`config.mk`:
```
export PLATFORM = asap7
export DESIGN_NAME = alu_reg32_flat
export DESIGN_NICKNAME = d
export VERILOG_FILES = /design/src/rtl/alu_reg32_if.sv /design/src/rtl/alu_reg32.sv /design/src/flat_wrapper.sv
export SDC_FILE = /design/constraint.sdc
export NUM_CORES = 1
export LEC_CHECK = 0
export BUFFER_PORTS_ARGS = -buffer_cell BUFx2_ASAP7_75t_R
export CORE_ASPECT_RATIO = 0.5
export CORE_MARGIN = 0.5
export CORE_UTILIZATION = 60
export CORNER = BC
export CTS_CLUSTER_DIAMETER = 10
export DETAILED_ROUTE_END_ITERATION = 6
export PLACE_DENSITY = 0.82
export SETUP_SLACK_MARGIN = 2.0
export SLEW_MARGIN = 0
export SYNTH_ARGS = -nofsm -noshare
export SYNTH_HDL_FRONTEND = slang
export SYNTH_SLANG_ARGS = --single-unit
```
`constraint.sdc`:
```
# times in ps, capacitances in fF
create_clock -name clk -period 540 [get_ports clk]
set_clock_uncertainty 5 [all_clocks]
set_input_delay 81 -clock clk [delete_from_list [all_inputs] [get_ports clk]]
set_output_delay 81 -clock clk [all_outputs]
set_load 1 [all_outputs]
```
`src/rtl/alu_reg32_if.sv`:
```
// rtl/alu_reg32_if.sv - operand/result bundle for the registered ALU
// Purpose: groups the ALU request (i_valid, a, b, control) and the registered
// response (o_valid, result, overflow, zero, equal) into one interface.
// Ports (signals):
//   i_valid  operands/control valid this cycle
//   a, b     operands (b[4:0] is the shift amount)
//   control  4-bit operation code
//   o_valid  registered outputs belong to a valid sampled operation
//   result   operation result
//   overflow signed overflow of ADD/SUB
//   zero     result == 0
//   equal    a == b
// Modports: master drives the request, slave (the ALU) drives the response.
interface alu_reg32_if #(
  parameter int N = 32
);
  logic         i_valid;
  logic [N-1:0] a;
  logic [N-1:0] b;
  logic [3:0]   control;
  logic         o_valid;
  logic [N-1:0] result;
  logic         overflow;
  logic         zero;
  logic         equal;

  modport master (
    output i_valid, a, b, control,
    input  o_valid, result, overflow, zero, equal
  );

  modport slave (
    input  i_valid, a, b, control,
    output o_valid, result, overflow, zero, equal
  );
endinterface

```
`src/rtl/alu_reg32.sv`:
```
// rtl/alu_reg32.sv - registered 32-bit integer ALU with result flags
// Purpose: one-cycle-latency ALU for an RV32I-style datapath. One shared
// adder serves ADD/SUB/SLT/SLTU; one right barrel shifter serves all three
// shifts (SLL runs through it bit-reversed).
// Ports:
//   clk    system clock, rising edge
//   rst_n  synchronous active-low reset
//   bus    alu_reg32_if.slave (i_valid, a, b, control in; o_valid, result,
//          overflow, zero, equal out)
// Build option: ALU_OVERFLOW_EN - when defined the overflow output reports
// signed ADD/SUB overflow; when undefined it is tied to 0.
module alu_reg32 #(
  parameter int N = 32
) (
  input  logic         clk,
  input  logic         rst_n,
  alu_reg32_if.slave   bus
);

  typedef enum logic [3:0] {
    ALU_AND  = 4'b0001,
    ALU_OR   = 4'b0010,
    ALU_XOR  = 4'b0011,
    ALU_SLL  = 4'b0101,
    ALU_SRL  = 4'b0110,
    ALU_SRA  = 4'b0111,
    ALU_ADD  = 4'b1000,
    ALU_SUB  = 4'b1100,
    ALU_SLT  = 4'b1101,
    ALU_SLTU = 4'b1111
  } alu_control_t;

  function automatic logic [N-1:0] bit_rev(input logic [N-1:0] x);
    logic [N-1:0] y;
    for (int i = 0; i < N; i++) y[i] = x[N-1-i];
    return y;
  endfunction

  alu_control_t op;
  assign op = alu_control_t'(bus.control);

  // Shared adder: compares are subtractions, so b is inverted with carry-in 1.
  logic         sub_op;
  logic [N-1:0] b_op;
  logic [N:0]   add_full;
  logic [N-1:0] sum;
  logic         carry;
  logic         ovf_int;
  logic         lt_s;
  logic         lt_u;

  assign sub_op   = (op == ALU_SUB) || (op == ALU_SLT) || (op == ALU_SLTU);
  assign b_op     = sub_op ? ~bus.b : bus.b;
  assign add_full = {1'b0, bus.a} + {1'b0, b_op} + {{N{1'b0}}, sub_op};
  assign sum      = add_full[N-1:0];
  assign carry    = add_full[N];
  // Same-sign addends producing a different-sign sum; with b_op this covers SUB.
  assign ovf_int  = (bus.a[N-1] == b_op[N-1]) && (sum[N-1] != bus.a[N-1]);
  // Signed less-than must survive overflow, hence the XOR with ovf_int.
  assign lt_s     = sum[N-1] ^ ovf_int;
  // No carry out of a + ~b + 1 means a borrow, i.e. a < b unsigned.
  assign lt_u     = ~carry;

  // Right barrel shifter; SLL reverses the operand in and the result out.
  logic [4:0]   shamt;
  logic         fill;
  logic [N-1:0] sh0, sh1, sh2, sh3, sh4, sh5;

  assign shamt = bus.b[4:0];
  assign fill  = (op == ALU_SRA) & bus.a[N-1];
  assign sh0   = (op == ALU_SLL) ? bit_rev(bus.a) : bus.a;
  assign sh1   = shamt[0] ? {{1{fill}},  sh0[N-1:1]}  : sh0;
  assign sh2   = shamt[1] ? {{2{fill}},  sh1[N-1:2]}  : sh1;
  assign sh3   = shamt[2] ? {{4{fill}},  sh2[N-1:4]}  : sh2;
  assign sh4   = shamt[3] ? {{8{fill}},  sh3[N-1:8]}  : sh3;
  assign sh5   = shamt[4] ? {{16{fill}}, sh4[N-1:16]} : sh4;

  logic [N-1:0] result_d;
  logic         zero_d;
  logic         equal_d;

  always_comb begin
    result_d = '0;
    case (op)
      ALU_AND:  result_d = bus.a & bus.b;
      ALU_OR:   result_d = bus.a | bus.b;
      ALU_XOR:  result_d = bus.a ^ bus.b;
      ALU_SLL:  result_d = bit_rev(sh5);
      ALU_SRL:  result_d = sh5;
      ALU_SRA:  result_d = sh5;
      ALU_ADD:  result_d = sum;
      ALU_SUB:  result_d = sum;
      ALU_SLT:  result_d = {{(N-1){1'b0}}, lt_s};
      ALU_SLTU: result_d = {{(N-1){1'b0}}, lt_u};
      default:  result_d = '0;
    endcase
  end

  assign zero_d  = (result_d == '0);
  assign equal_d = (bus.a == bus.b);

  logic         o_valid_q;
  logic [N-1:0] result_q;
  logic         zero_q;
  logic         equal_q;

  always_ff @(posedge clk) begin
    if (!rst_n) begin
      o_valid_q <= 1'b0;
      result_q  <= '0;
      zero_q    <= 1'b0;
      equal_q   <= 1'b0;
    end else begin
      o_valid_q <= bus.i_valid;
      if (bus.i_valid) begin
        result_q <= result_d;
        zero_q   <= zero_d;
        equal_q  <= equal_d;
      end
    end
  end

`ifdef ALU_OVERFLOW_EN
  logic overflow_d;
  logic overflow_q;

  assign overflow_d = ((op == ALU_ADD) || (op == ALU_SUB)) && ovf_int;

  always_ff @(posedge clk) begin
    if (!rst_n) begin
      overflow_q <= 1'b0;
    end else if (bus.i_valid) begin
      overflow_q <= overflow_d;
    end
  end

  assign bus.overflow = overflow_q;
`else
  assign bus.overflow = 1'b0;
`endif

  assign bus.o_valid = o_valid_q;
  assign bus.result  = result_q;
  assign bus.zero    = zero_q;
  assign bus.equal   = equal_q;

endmodule

```
`src/flat_wrapper.sv`:
```
// flat-port wrapper written by rule: the top's interface ports become plain ports
module alu_reg32_flat 
#(
  parameter int N = 32
)
  (clk, rst_n, bus_i_valid, bus_a, bus_b, bus_control, bus_o_valid, bus_result, bus_overflow, bus_zero, bus_equal);
  alu_reg32_if #(.N(N)) bus_i ();
  input  logic clk;
  input  logic rst_n;
  input wire logic [$bits(bus_i.i_valid)-1:0] bus_i_valid;
  input wire logic [$bits(bus_i.a)-1:0] bus_a;
  input wire logic [$bits(bus_i.b)-1:0] bus_b;
  input wire logic [$bits(bus_i.control)-1:0] bus_control;
  output wire logic [$bits(bus_i.o_valid)-1:0] bus_o_valid;
  output wire logic [$bits(bus_i.result)-1:0] bus_result;
  output wire logic [$bits(bus_i.overflow)-1:0] bus_overflow;
  output wire logic [$bits(bus_i.zero)-1:0] bus_zero;
  output wire logic [$bits(bus_i.equal)-1:0] bus_equal;
  assign bus_i.i_valid = bus_i_valid;
  assign bus_i.a = bus_a;
  assign bus_i.b = bus_b;
  assign bus_i.control = bus_control;
  assign bus_o_valid = bus_i.o_valid;
  assign bus_result = bus_i.result;
  assign bus_overflow = bus_i.overflow;
  assign bus_zero = bus_i.zero;
  assign bus_equal = bus_i.equal;
  alu_reg32 #(.N(N)) u_core (.clk(clk), .rst_n(rst_n), .bus(bus_i));
endmodule
```
After elaboration in Yosys (flattened, before gate mapping)
Index checks and enable logic that the tools add are counted.
{"block": "word_totals", "elab_cells": 40, "reg_bits": 35, "out_inout_bits": 36}
{"block": "op_classes", "n_reduce_logical": 6, "eq_ne": 13, "n_mux": 8, "n_addsub": 2, "bitwise_logic": 7}
{"operator": "$pmux 32 s8", "count": 1}
{"operator": "$mux 32", "count": 7}
{"operator": "$add 32x32->33", "count": 1}
{"operator": "$add 33x1->33", "count": 1}
{"operator": "$and 32x32->32", "count": 1}
{"operator": "$eq 32x32->1", "count": 1}
{"operator": "$logic_not 32->1", "count": 1}
{"operator": "$not 32->32", "count": 1}
{"operator": "$or 32x32->32", "count": 1}
{"operator": "$xor 32x32->32", "count": 1}
{"operator": "$eq 4x4->1 const B", "count": 4}
{"operator": "$eq 4x3->1 const B", "count": 3}
{"operator": "$eq 4x2->1 const B", "count": 2}
{"operator": "$eq 4x1->1 const B", "count": 1}
{"operator": "$reduce_or 2->1", "count": 2}
{"operator": "$logic_or 1x1->1", "count": 2}
{"operator": "$and 1x1->1", "count": 1}
{"operator": "$eq 1x1->1", "count": 1}
{"operator": "$logic_and 1x1->1", "count": 1}
{"operator": "$ne 1x1->1", "count": 1}
{"operator": "$not 1->1", "count": 1}
{"operator": "$xor 1x1->1", "count": 1}

Depth between registers and ports, before layout
Gate-level depths: netlist of the first run.
{"block": "depth", "word_depth": 11, "depth_mapped": 18}

Worst setup path before layout of the first run
No wires, ideal clock.
{"block": "synth_path", "path_type": "in2reg", "start": "input port bus_control[1]", "end": "register u_core.zero_q, in the netlist u_core.bus.zero", "path_slack_ps": 41.2, "required_time_ps": 519.8, "t_arrival_ps": 478.7, "path_buffers": 4, "path_stages": 18, "cell_sequence": "BUFx3 > INVx2 > OA21x2 > BUFx2 > BUFx2 > BUFx2 > XNOR2x2 > FAx1 > AND2x2 > OA21x2 > OA211x2 > OR5x1 > OA211x2 > AO221x1 > XOR2x2 > AOI21x1 > AND5x1 > AO31x2"}
{"block": "synth_between", "elab_chain_len": 11, "elab_cells_between_ends": 31, "cone_classes": "add/sub (2); eq/ne (12); mux (8); bitwise (3); reduce/logical (6)"}
{"element": "start, declared", "line": "flat_wrapper.sv:13", "source": "input wire logic [$bits(bus_i.control)-1:0] bus_control;"}
{"element": "$eq 4x4->1", "line": "alu_reg32.sv:52, alu_reg32.sv:84"}
{"element": "$logic_or 1x1->1 (2 in a row)", "line": "alu_reg32.sv:52", "source": "assign sub_op = (op == ALU_SUB) || (op == ALU_SLT) || (op == ALU_SLTU);"}
{"element": "$mux 32", "line": "alu_reg32.sv:53", "source": "assign b_op = sub_op ? ~bus.b : bus.b;"}
{"element": "$add 32x32->33", "line": "alu_reg32.sv:54", "source": "assign add_full = {1'b0, bus.a} + {1'b0, b_op} + {{N{1'b0}}, sub_op};"}
{"element": "$add 33x1->33", "line": "alu_reg32.sv:54"}
{"element": "$ne 1x1->1", "line": "alu_reg32.sv:58", "source": "assign ovf_int = (bus.a[N-1] == b_op[N-1]) && (sum[N-1] != bus.a[N-1]);"}
{"element": "$logic_and 1x1->1", "line": "alu_reg32.sv:58"}
{"element": "$xor 1x1->1", "line": "alu_reg32.sv:60", "source": "assign lt_s = sum[N-1] ^ ovf_int;"}
{"element": "$pmux 32 s8 (*)", "line": "alu_reg32.sv:84", "source": "case (op)"}
{"element": "$logic_not 32->1 (*)", "line": "alu_reg32.sv:99", "source": "assign zero_d = (result_d == '0);"}
{"element": "end signal, assigned", "line": "alu_reg32.sv:117", "source": "zero_q <= zero_d;"}
{"element": "end, declared", "line": "alu_reg32.sv:104", "source": "logic zero_q;"}
Mark *: on every way between the ends. The rest lies on a longest branch, timed or not.
A chain may end at the register's enable or synchronous reset.

Worst setup path in the final report of the first run
Same ends and word-level chain as after synthesis.

==> results of run 1 <==
[metrics by stage]
step | total power [W] | worst slack [ps] | cell area [um^2] | hold slack (ps) | utilization (%)
6_report | 0.000735 | 78.2 | 163 | 37.8 | 62.7
2_1_floorplan | 0.000553 | 41.2 | 158 | 35.3 | -
4_1_cts | 0.000722 | 89.0 | 163 | 37.7 | 62.7
3_3_place_gp | 0.000623 | 52.2 | 161 | 37.4 | 62.2
3_5_place_dp | 0.000629 | 46.1 | 161 | 36.9 | 62.2
5_1_grt | 0.000748 | 75.7 | 163 | 39.7 | 62.7
[cell families (layout without fill, tap and decap cells)]
group	count (synthesis)	after routing	share of synthesized area [%]
compound gates	543	543	41.3
xor+xnor	109	109	11.1
fa+ha+maj	4	4	0.378
buf+inv	262	273	9.98
flops	35	35	6.46
other cells	1	1	0.0277
simple gates	520	520	30.8
[final timing paths]
check,startpoint,end,depth (start not counted)
max,bus_control[1],u_core.bus.zero,15
min,u_core.bus.result[3],u_core.bus.result[3],1
max reg2reg,u_core.bus.zero,u_core.bus.zero,3
min reg2reg,u_core.bus.result[3],u_core.bus.result[3],1
[cell usage after synthesis, drive strengths merged, types with 2 or more instances]
master	n
BUF	139
OAI21	20
NOR3	3
AO32	21
OAI22	4
MAJ	3
XOR2	6
OA222	6
OA31	3
OA33	28
INV	123
AOI211	33
NOR2	32
AND2	111
AOI221	7
AO21	147
OR3	68
NAND2	106
AND3	84
AO22	20
OR5	25
OA21	73
OA211	110
AOI22	2
NAND3	6
DFFHQN	35
AO31	7
AO221	16
XNOR2	103
AND4	25
OR2	22
OR4	15
AOI21	27
AO33	3
AO211	10
AND5	23
OA22	4
[cell type report]
| class | count | area (um^2) | share of cell area, % |
|---|---|---|---|
| Tap cell | 84 | 2.45 | 1.50 |
| Multi-Input combinational cell | 1176 | 132 | 81.1 |
| Tie cell | 1 | 0.0437 | 0.0269 |
| Inverter | 123 | 5.39 | 3.31 |
| Sequential cell | 35 | 10.2 | 6.27 |
| Timing Repair Buffer | 142 | 11.4 | 7.01 |
| Clock buffer | 7 | 1.22 | 0.752 |
| Clock inverter | 1 | 0.0729 | 0.0448 |
[registers in the layout (all words and copies together) (netlist names)]
| name | count |
|---|---|
| u_core.bus.result | 32 |
| u_core.bus.equal | 1 |
| u_core.bus.o_valid | 1 |
| u_core.bus.zero | 1 |
[report_power, final]
| part | switching, W | internal [W] | total, W |
|---|---|---|---|
| clock network | 0.0000347 | 0.0000596 | 0.0000943 |
| logic | 0.000276 | 0.000254 | 0.000530 |
| registers | 0.00000327 | 0.000107 | 0.000110 |
[routing by layer]
metal | up-vias | GRT usage (%)
M1 | 5503 | -
M2 | 8058 | 44.4
M3 | 2172 | 38.7
M4 | 314 | 8.71
M5 | 16 | 3.40
M6 | 0 | 0
M7 | - | 0
==> out/qor.csv, run 1 <==
stage;metric;value;unit
sta;achievable frequency;2170;MHz
worst_setup_path;most used cell, CP;AND5x2_ASAP7_75t_R;
power;P per Cell Area;4510;nW/um^2
placement;placer congestion estimate;0.724;
placement;HPWL after DPL;3.98;mm
drt;Routed Antenna Nets;0;
global_routing;largest net degree at the start of global routing;57;
synth;ys flop type;DFFHQNx1_ASAP7_75t_R;
clock_tree;TritonCTS clock tree;done;
synth;number of standard cells after synthesis;1474;
synth;top area cells in the synthesized netlist;XNOR2x2_ASAP7_75t_R (10%), OA211x2_ASAP7_75t_R (8.1%), AO21x1_ASAP7_75t_R (8.1%);
synth;Post-Synthesis Cell Area;158;um^2
worst_setup_path;setup slack, reg-to-reg;446;ps
drt;uppermost signal routing layer after detailed routing;M6;
worst_setup_path;startpoint class of the critical path;input pin;
global_routing;first-pass GRT wire length;7.37;mm
power;leakage power figure;109;nW
global_routing;total routing usage reported by global routing;19.7;%
worst_hold_path;Hold/Removal Path Class;reg -> reg;
synth;post-synth cell types;47;
worst_setup_path;Worst Path Class, Setup;in -> reg;
worst_setup_path;top fanout value on the critical path;28;
clock_tree;total setup buffers inserted after CTS;0;
layout;Antenna diodes;0;
synth;proportion of register bits with asynchronous set or reset after synthesis;0;%
global_routing;number of global-route vias before repair;13600;
sta;setup tns final;0;ps
layout;area overhead of the layout relative to synthesis;3.03;%
clock_tree;clk buf depth;2;
sta;clock period minus worst slack;462;ps
placement;cell total after placement;1561;
drt;WL per Instance;3.23;um
synth;Synth Register Bits;35;
clock_tree;Inserted Clock Buffers;5;
layout;Final Net Count;1556;
synth;Yosys warnings;1;
sta;Final Cycle Share;85.5;%
sta;Hold Violations, Final;0;
drt;drc violations;0;
power;maximum vdd ir drop;2.22;mV
drt;M3 WL post-DR;2.25;mm
floorplanning;chip height;12.5;um
drt;vias after detailed routing;16100;
sta;unrepaired setup endpoints after global routing;no;
worst_setup_path;sort of element at the end of the critical path;flop;
worst_setup_path;CP peak stage delay;45;ps
drt;Via density;10.2;
worst_setup_path;data arrival at the endpoint of the critical path;484;ps
worst_setup_path;cell with the largest stage delay on the worst path;OR4x1_ASAP7_75t_R;
worst_setup_path;ordered list of cells on the worst path;BUFx2 -> BUFx3 -> NAND2x1 -> OR4x1 -> AND2x2 -> OA33x2 -> AND3x1 -> OA221x2 -> OA222x2 -> OA21x2 -> AND5x1 -> AND5x2 -> AND4x1 -> AND5x2 -> AO31x2;
worst_setup_path;Crit path required time;562;ps
clock_tree;clock root buffer;BUFx8_ASAP7_75t_R;
synth;Avg Synthesized Cell Area;0.107;um^2
floorplanning;ports placed on the boundary;107;
layout;commonest non-fill, non-tap cell in the layout;AO21x1_ASAP7_75t_R;
clock_tree;CTS H-Tree Depth;2;
drt;sum of routed wire segments on M2;1.44;mm
drt;total wirelength of the detailed-routed design;5.06;mm
worst_setup_path;cell family contributing the most delay on the critical path;simple AND/OR/NAND/NOR gates;
clock_tree;Worst-Skew Late Latency;35;ps
synth;area leader, netlist;XNOR2x2_ASAP7_75t_R;
worst_setup_path;crit path buf inv count;2;
sta;worst slew margin relative to its limit;60.6;%
synth;sequential fraction of the synthesis area;6.46;%
global_routing;aggregate global routing overflow;0;
sta;count of final setup violators;0;
synth;fraction of synthesized cell area taken by the top area cell type;10.5;%
synth;Mapped Nets;1546;
run;number of violations of the max-capacitance limit;0;
drt;Initial DRC Count;620;
placement;Buffers on Ports;105;
floorplanning;standard-cell row count;42;
floorplanning;floorplan die area;299;um^2
sta;worst slew pin tran;126;ps
clock_tree;Clock Sinks;35;
layout;fill cell count;1353;
layout;most frequent cells in the layout;AO21x1_ASAP7_75t_R (146), INVx1_ASAP7_75t_R (122), OA211x2_ASAP7_75t_R (110), AND2x2_ASAP7_75t_R (109), NAND2x1_ASAP7_75t_R (106);
layout;proportion of layout cells with a drive suffix above 1;43.4;%
drt;DRT Pass-1 Iters;7;
drt;M4 WL;1.15;mm
floorplanning;core region area;260;um^2
clock_tree;number of gates given a new drive strength after cts;0;
clock_tree;CTS clock-pin slew for the worst setup and hold paths;11;ps
sta;pins over their slew limit;0;
floorplanning;horizontal extent of the die;23.9;um
floorplanning;Initial Util;60.9;%
outcome;status;completed;
layout;number of non-filler instances in the completed layout;1569;
clock_tree;number of hold buffers added after CTS;0;
Power figures use the tool's default switching activity.
==> run 2, diff against run 1 <==
--- a/config.mk
+++ b/config.mk
@@ -8,13 +8,12 @@
 export BUFFER_PORTS_ARGS = -buffer_cell BUFx2_ASAP7_75t_R
 export CORE_ASPECT_RATIO = 0.5
 export CORE_MARGIN = 0.5
-export CORE_UTILIZATION = 60
+export CORE_UTILIZATION = 56
 export CORNER = BC
 export CTS_CLUSTER_DIAMETER = 10
 export DETAILED_ROUTE_END_ITERATION = 6
-export PLACE_DENSITY = 0.82
+export PLACE_DENSITY = 0.8
 export SETUP_SLACK_MARGIN = 2.0
-export SLEW_MARGIN = 0
 export SYNTH_ARGS = -nofsm -noshare
 export SYNTH_HDL_FRONTEND = slang
 export SYNTH_SLANG_ARGS = --single-unit
==> constraint.sdc (replaced) <==
# times in ps, capacitances in fF
create_clock -name clk -period 400 [get_ports clk]
set_clock_uncertainty 5 [all_clocks]
set_input_delay 80 -clock clk [delete_from_list [all_inputs] [get_ports clk]]
set_output_delay 80 -clock clk [all_outputs]
set_load 1 [all_outputs]
==> out/qor.csv, run 2 (same netlist as run 1, synthesis figures left out) <==
stage;metric;value;unit;change
outcome;status;finished, violations left;;was completed
outcome;violations in the final reports;negative setup slack;;
sta;pins over their slew limit;0;;unchanged
floorplanning;horizontal extent of the die;24.8;um;was 23.9 um
layout;Antenna diodes;0;;unchanged
worst_setup_path;worst-case reg-to-reg path depth;3;;unchanged
drt;WL per Instance;2.93;um;was 3.23 um
clock_tree;TritonCTS clock tree;done;;unchanged
power;maximum vdd ir drop;3.49;mV;was 2.22 mV
layout;area overhead of the layout relative to synthesis;24.3;%;was 3.03%
placement;HPWL after DPL;4.59;mm;was 3.98 mm
worst_hold_path;Hold/Removal Path Class;reg -> reg;;unchanged
drt;M3 WL post-DR;2.51;mm;was 2.25 mm
drt;total wirelength of the detailed-routed design;5.65;mm;was 5.06 mm
clock_tree;Worst-Skew Late Latency;36;ps;was 35 ps
worst_setup_path;startpoint class of the critical path;input pin;;unchanged
power;Total Power Consumption;0.00116;W;was 0.000735 W
sta;count of final setup violators;1;;was 0
drt;Routed Antenna Nets;0;;unchanged
placement;worst-case setup slack after placement;-51.9;ps;was 46.1 ps
layout;number of flip-flops in the largest register;32;;unchanged
power;P per Cell Area;5920;nW/um^2;was 4510 nW/um^2
clock_tree;number of hold buffers added after CTS;0;;unchanged
power;clock share of power;10.1;%;was 12.8%
clock_tree;CTS clock-pin slew for the worst setup and hold paths;11;ps;about the same
global_routing;largest net degree at the start of global routing;51;;was 57
placement;placer congestion estimate;0.749;;was 0.724
floorplanning;core region area;275;um^2;was 260 um^2
worst_setup_path;ordered list of cells on the worst path;BUFx12f -> AND2x4 -> OA21x2 -> BUFx6f -> BUFx6f -> XNOR2x2 -> OA211x2 -> AO21x2 -> AO32x1 -> OA211x2 -> XOR2x2 -> AOI221x1 -> AND5x2 -> AND4x1 -> AND5x2 -> AO31x2;;was BUFx2 -> BUFx3 -> NAND2x1 -> OR4x1 -> AND2x2 -> OA33x2 -> AND3x1 -> OA221x2 -> OA222x2 -> OA21x2 -> AND5x1 -> AND5x2 -> AND4x1 -> AND5x2 -> AO31x2
worst_setup_path;Crit path required time;423;ps;was 562 ps
worst_hold_path;hold-critical path endpoint;u_core.bus.result[22];;was u_core.bus.result[3]
worst_setup_path;top fanout value on the critical path;5;;was 28
sta;final setup margin;-5.71;ps;was 78.2 ps
clock_tree;clock root buffer;BUFx8_ASAP7_75t_R;;unchanged
power;Combinational Power Share;77.0;%;was 72.1%
clock_tree;Clock Sinks;35;;unchanged
layout;most frequent cells in the layout;BUFx3_ASAP7_75t_R (349), AO21x1_ASAP7_75t_R (145), INVx1_ASAP7_75t_R (120), OA211x2_ASAP7_75t_R (110), AND2x2_ASAP7_75t_R (109);;was AO21x1_ASAP7_75t_R (146), INVx1_ASAP7_75t_R (122), OA211x2_ASAP7_75t_R (110), AND2x2_ASAP7_75t_R (109), NAND2x1_ASAP7_75t_R (106)
global_routing;number of global-route vias before repair;15300;;was 13600
sta;unrepaired setup endpoints after global routing;yes;;was no
drt;Via density;9.27;;was 10.2
drt;M4 WL;1.34;mm;was 1.15 mm
layout;area of the multi-input gates;132;um^2;about the same
drt;sum of routed wire segments on M2;1.54;mm;was 1.44 mm
power;sequential fraction of design power;12.8;%;was 15.0%
worst_setup_path;data arrival at the endpoint of the critical path;429;ps;was 484 ps
floorplanning;standard-cell row count;43;;was 42
clock_tree;Inserted Clock Buffers;5;;unchanged
worst_setup_path;setup slack, reg-to-reg;306;ps;was 446 ps
power;cell-internal power;0.000695;W;was 0.000420 W
sta;achievable frequency;2460;MHz;
drt;vias after detailed routing;17900;;was 16100
layout;fill cell count;1280;;was 1353
worst_hold_path;hold wc startpoint;u_core.bus.result[22];;was u_core.bus.result[3]
floorplanning;ports placed on the boundary;107;;unchanged
worst_setup_path;CP peak stage delay;30;ps;was 45 ps
global_routing;aggregate global routing overflow;0;;unchanged
power;net switching power of the design;0.000468;W;was 0.000314 W
layout;proportion of layout cells with a drive suffix above 1;54.6;%;was 43.4%
floorplanning;Initial Util;57.4;%;was 60.9%
floorplanning;chip height;12.9;um;was 12.5 um
global_routing;first-pass GRT wire length;8.18;mm;was 7.37 mm
drt;drc violations;0;;unchanged
layout;Final Net Count;1910;;was 1556
worst_setup_path;Worst Path Class, Setup;in -> reg;;unchanged
power;leakage power figure;141;nW;was 109 nW
worst_hold_path;count of cells along the worst hold path;1;;unchanged
run;number of violations of the max-capacitance limit;0;;unchanged
power;switching portion of total power;40.3;%;was 42.8%
sta;Final Cycle Share;101;%;
layout;Reg area;10.2;um^2;unchanged
worst_setup_path;start point of the critical path;bus_control[3];;was bus_control[1]
sta;worst slew pin tran;108;ps;was 126 ps
worst_setup_path;startpoint of the lowest-slack register-to-register path;u_core.bus.zero;;unchanged
sta;Hold Violations, Final;0;;unchanged
worst_setup_path;sort of element at the end of the critical path;flop;;unchanged
clock_tree;clk buf depth;2;;unchanged
drt;DRT Pass-1 Iters;4;;was 7
floorplanning;floorplan die area;319;um^2;was 299 um^2
sta;clock period minus worst slack;406;ps;
drt;Initial DRC Count;672;;was 620
placement;Buffers on Ports;105;;unchanged
layout;commonest non-fill, non-tap cell in the layout;BUFx3_ASAP7_75t_R;;was AO21x1_ASAP7_75t_R
global_routing;total routing usage reported by global routing;20.4;%;was 19.7%
worst_setup_path;Worst R2R End;u_core.bus.zero;;unchanged
sta;worst slew margin relative to its limit;66.3;%;was 60.6%
clock_tree;CTS H-Tree Depth;2;;unchanged
worst_setup_path;cell with the largest stage delay on the worst path;AND5x2_ASAP7_75t_R;;was OR4x1_ASAP7_75t_R
==> run 2: changes by cell type in the layout (fill, tap and decap cells not counted), moves of 2 or more <==
cell                 before  now
BUFx3_ASAP7_75t_R        28  349
INVx1_ASAP7_75t_R       122  120
BUFx12f_ASAP7_75t_R       0    3
BUFx2_ASAP7_75t_R       105  101
BUFx6f_ASAP7_75t_R        9   39
BUFx4f_ASAP7_75t_R        1    7
==> run 2: worst max-delay path by stage <==
stage	end	slack (ps)
floorplan	u_core.bus.zero	-53
global placement	u_core.bus.zero	-44
detailed placement	u_core.bus.zero	-52
CTS	u_core.bus.zero	-2
global route	u_core.bus.zero	-4
finish	u_core.bus.zero	-6
==> run 2: critical path: cells and delay by family <==
kind	cells	cell delay [ps]
compound gates	7	158
xor+xnor	2	47
buf+inv	3	41
simple gates	4	92
==> run 2: through the flow <==
step	util (%)	cells	cell area, um^2	hold slack [ps]	setup TNS (ps)
finish	71.4	1925	196	38.3	-5.71
global route	71.4	1925	196	39.9	-4.49
CTS	70.9	1913	195	38.2	-2.07
detailed placement	70.0	1898	193	37.0	-337
global placement	70.0	1898	193	37.4	-260
floorplan	-	1474	159	35.3	-119
==> run 2: power by group through the flow <==
stage	Combinational [W]	Sequential [W]	Clock, W
CTS	0.000867	0.000149	0.000118
floorplan	0.000598	0.000152	0
global route	0.000910	0.000149	0.000123
finish	0.000896	0.000149	0.000118
global placement	0.000844	0.000152	0
detailed placement	0.000858	0.000153	0
==> run 2: per-layer routing <==
layer	GRT usage, %	vias up	share of wire, %
M2	44.5	8957	27
M1	-	6211	-
M6	0.0605	4	0.48
M7	0.0912	-	0.11
M5	3.73	35	3.8
M3	39.7	2295	45
M4	11.3	351	24
==> run 2: layout make-up <==
| cell class | instances | share of cell area (%) |
|---|---|---|
| multi-input cells | 1176 | 67.3 |
| repair buffers | 496 | 22.8 |
| tie cells | 1 | 0.0223 |
| inverters | 123 | 2.78 |
| well taps | 86 | 1.28 |
| flip-flops and latches | 35 | 5.20 |
| clock buffers | 8 | 0.601 |
==> run 2: timing repair <==
action                     in CTS  in global routing
resized for setup              24                  7
setup buffers                   5                 11
setup endpoints to repair       3                  4
cloned                          2                  1
pin swaps                      15                 22
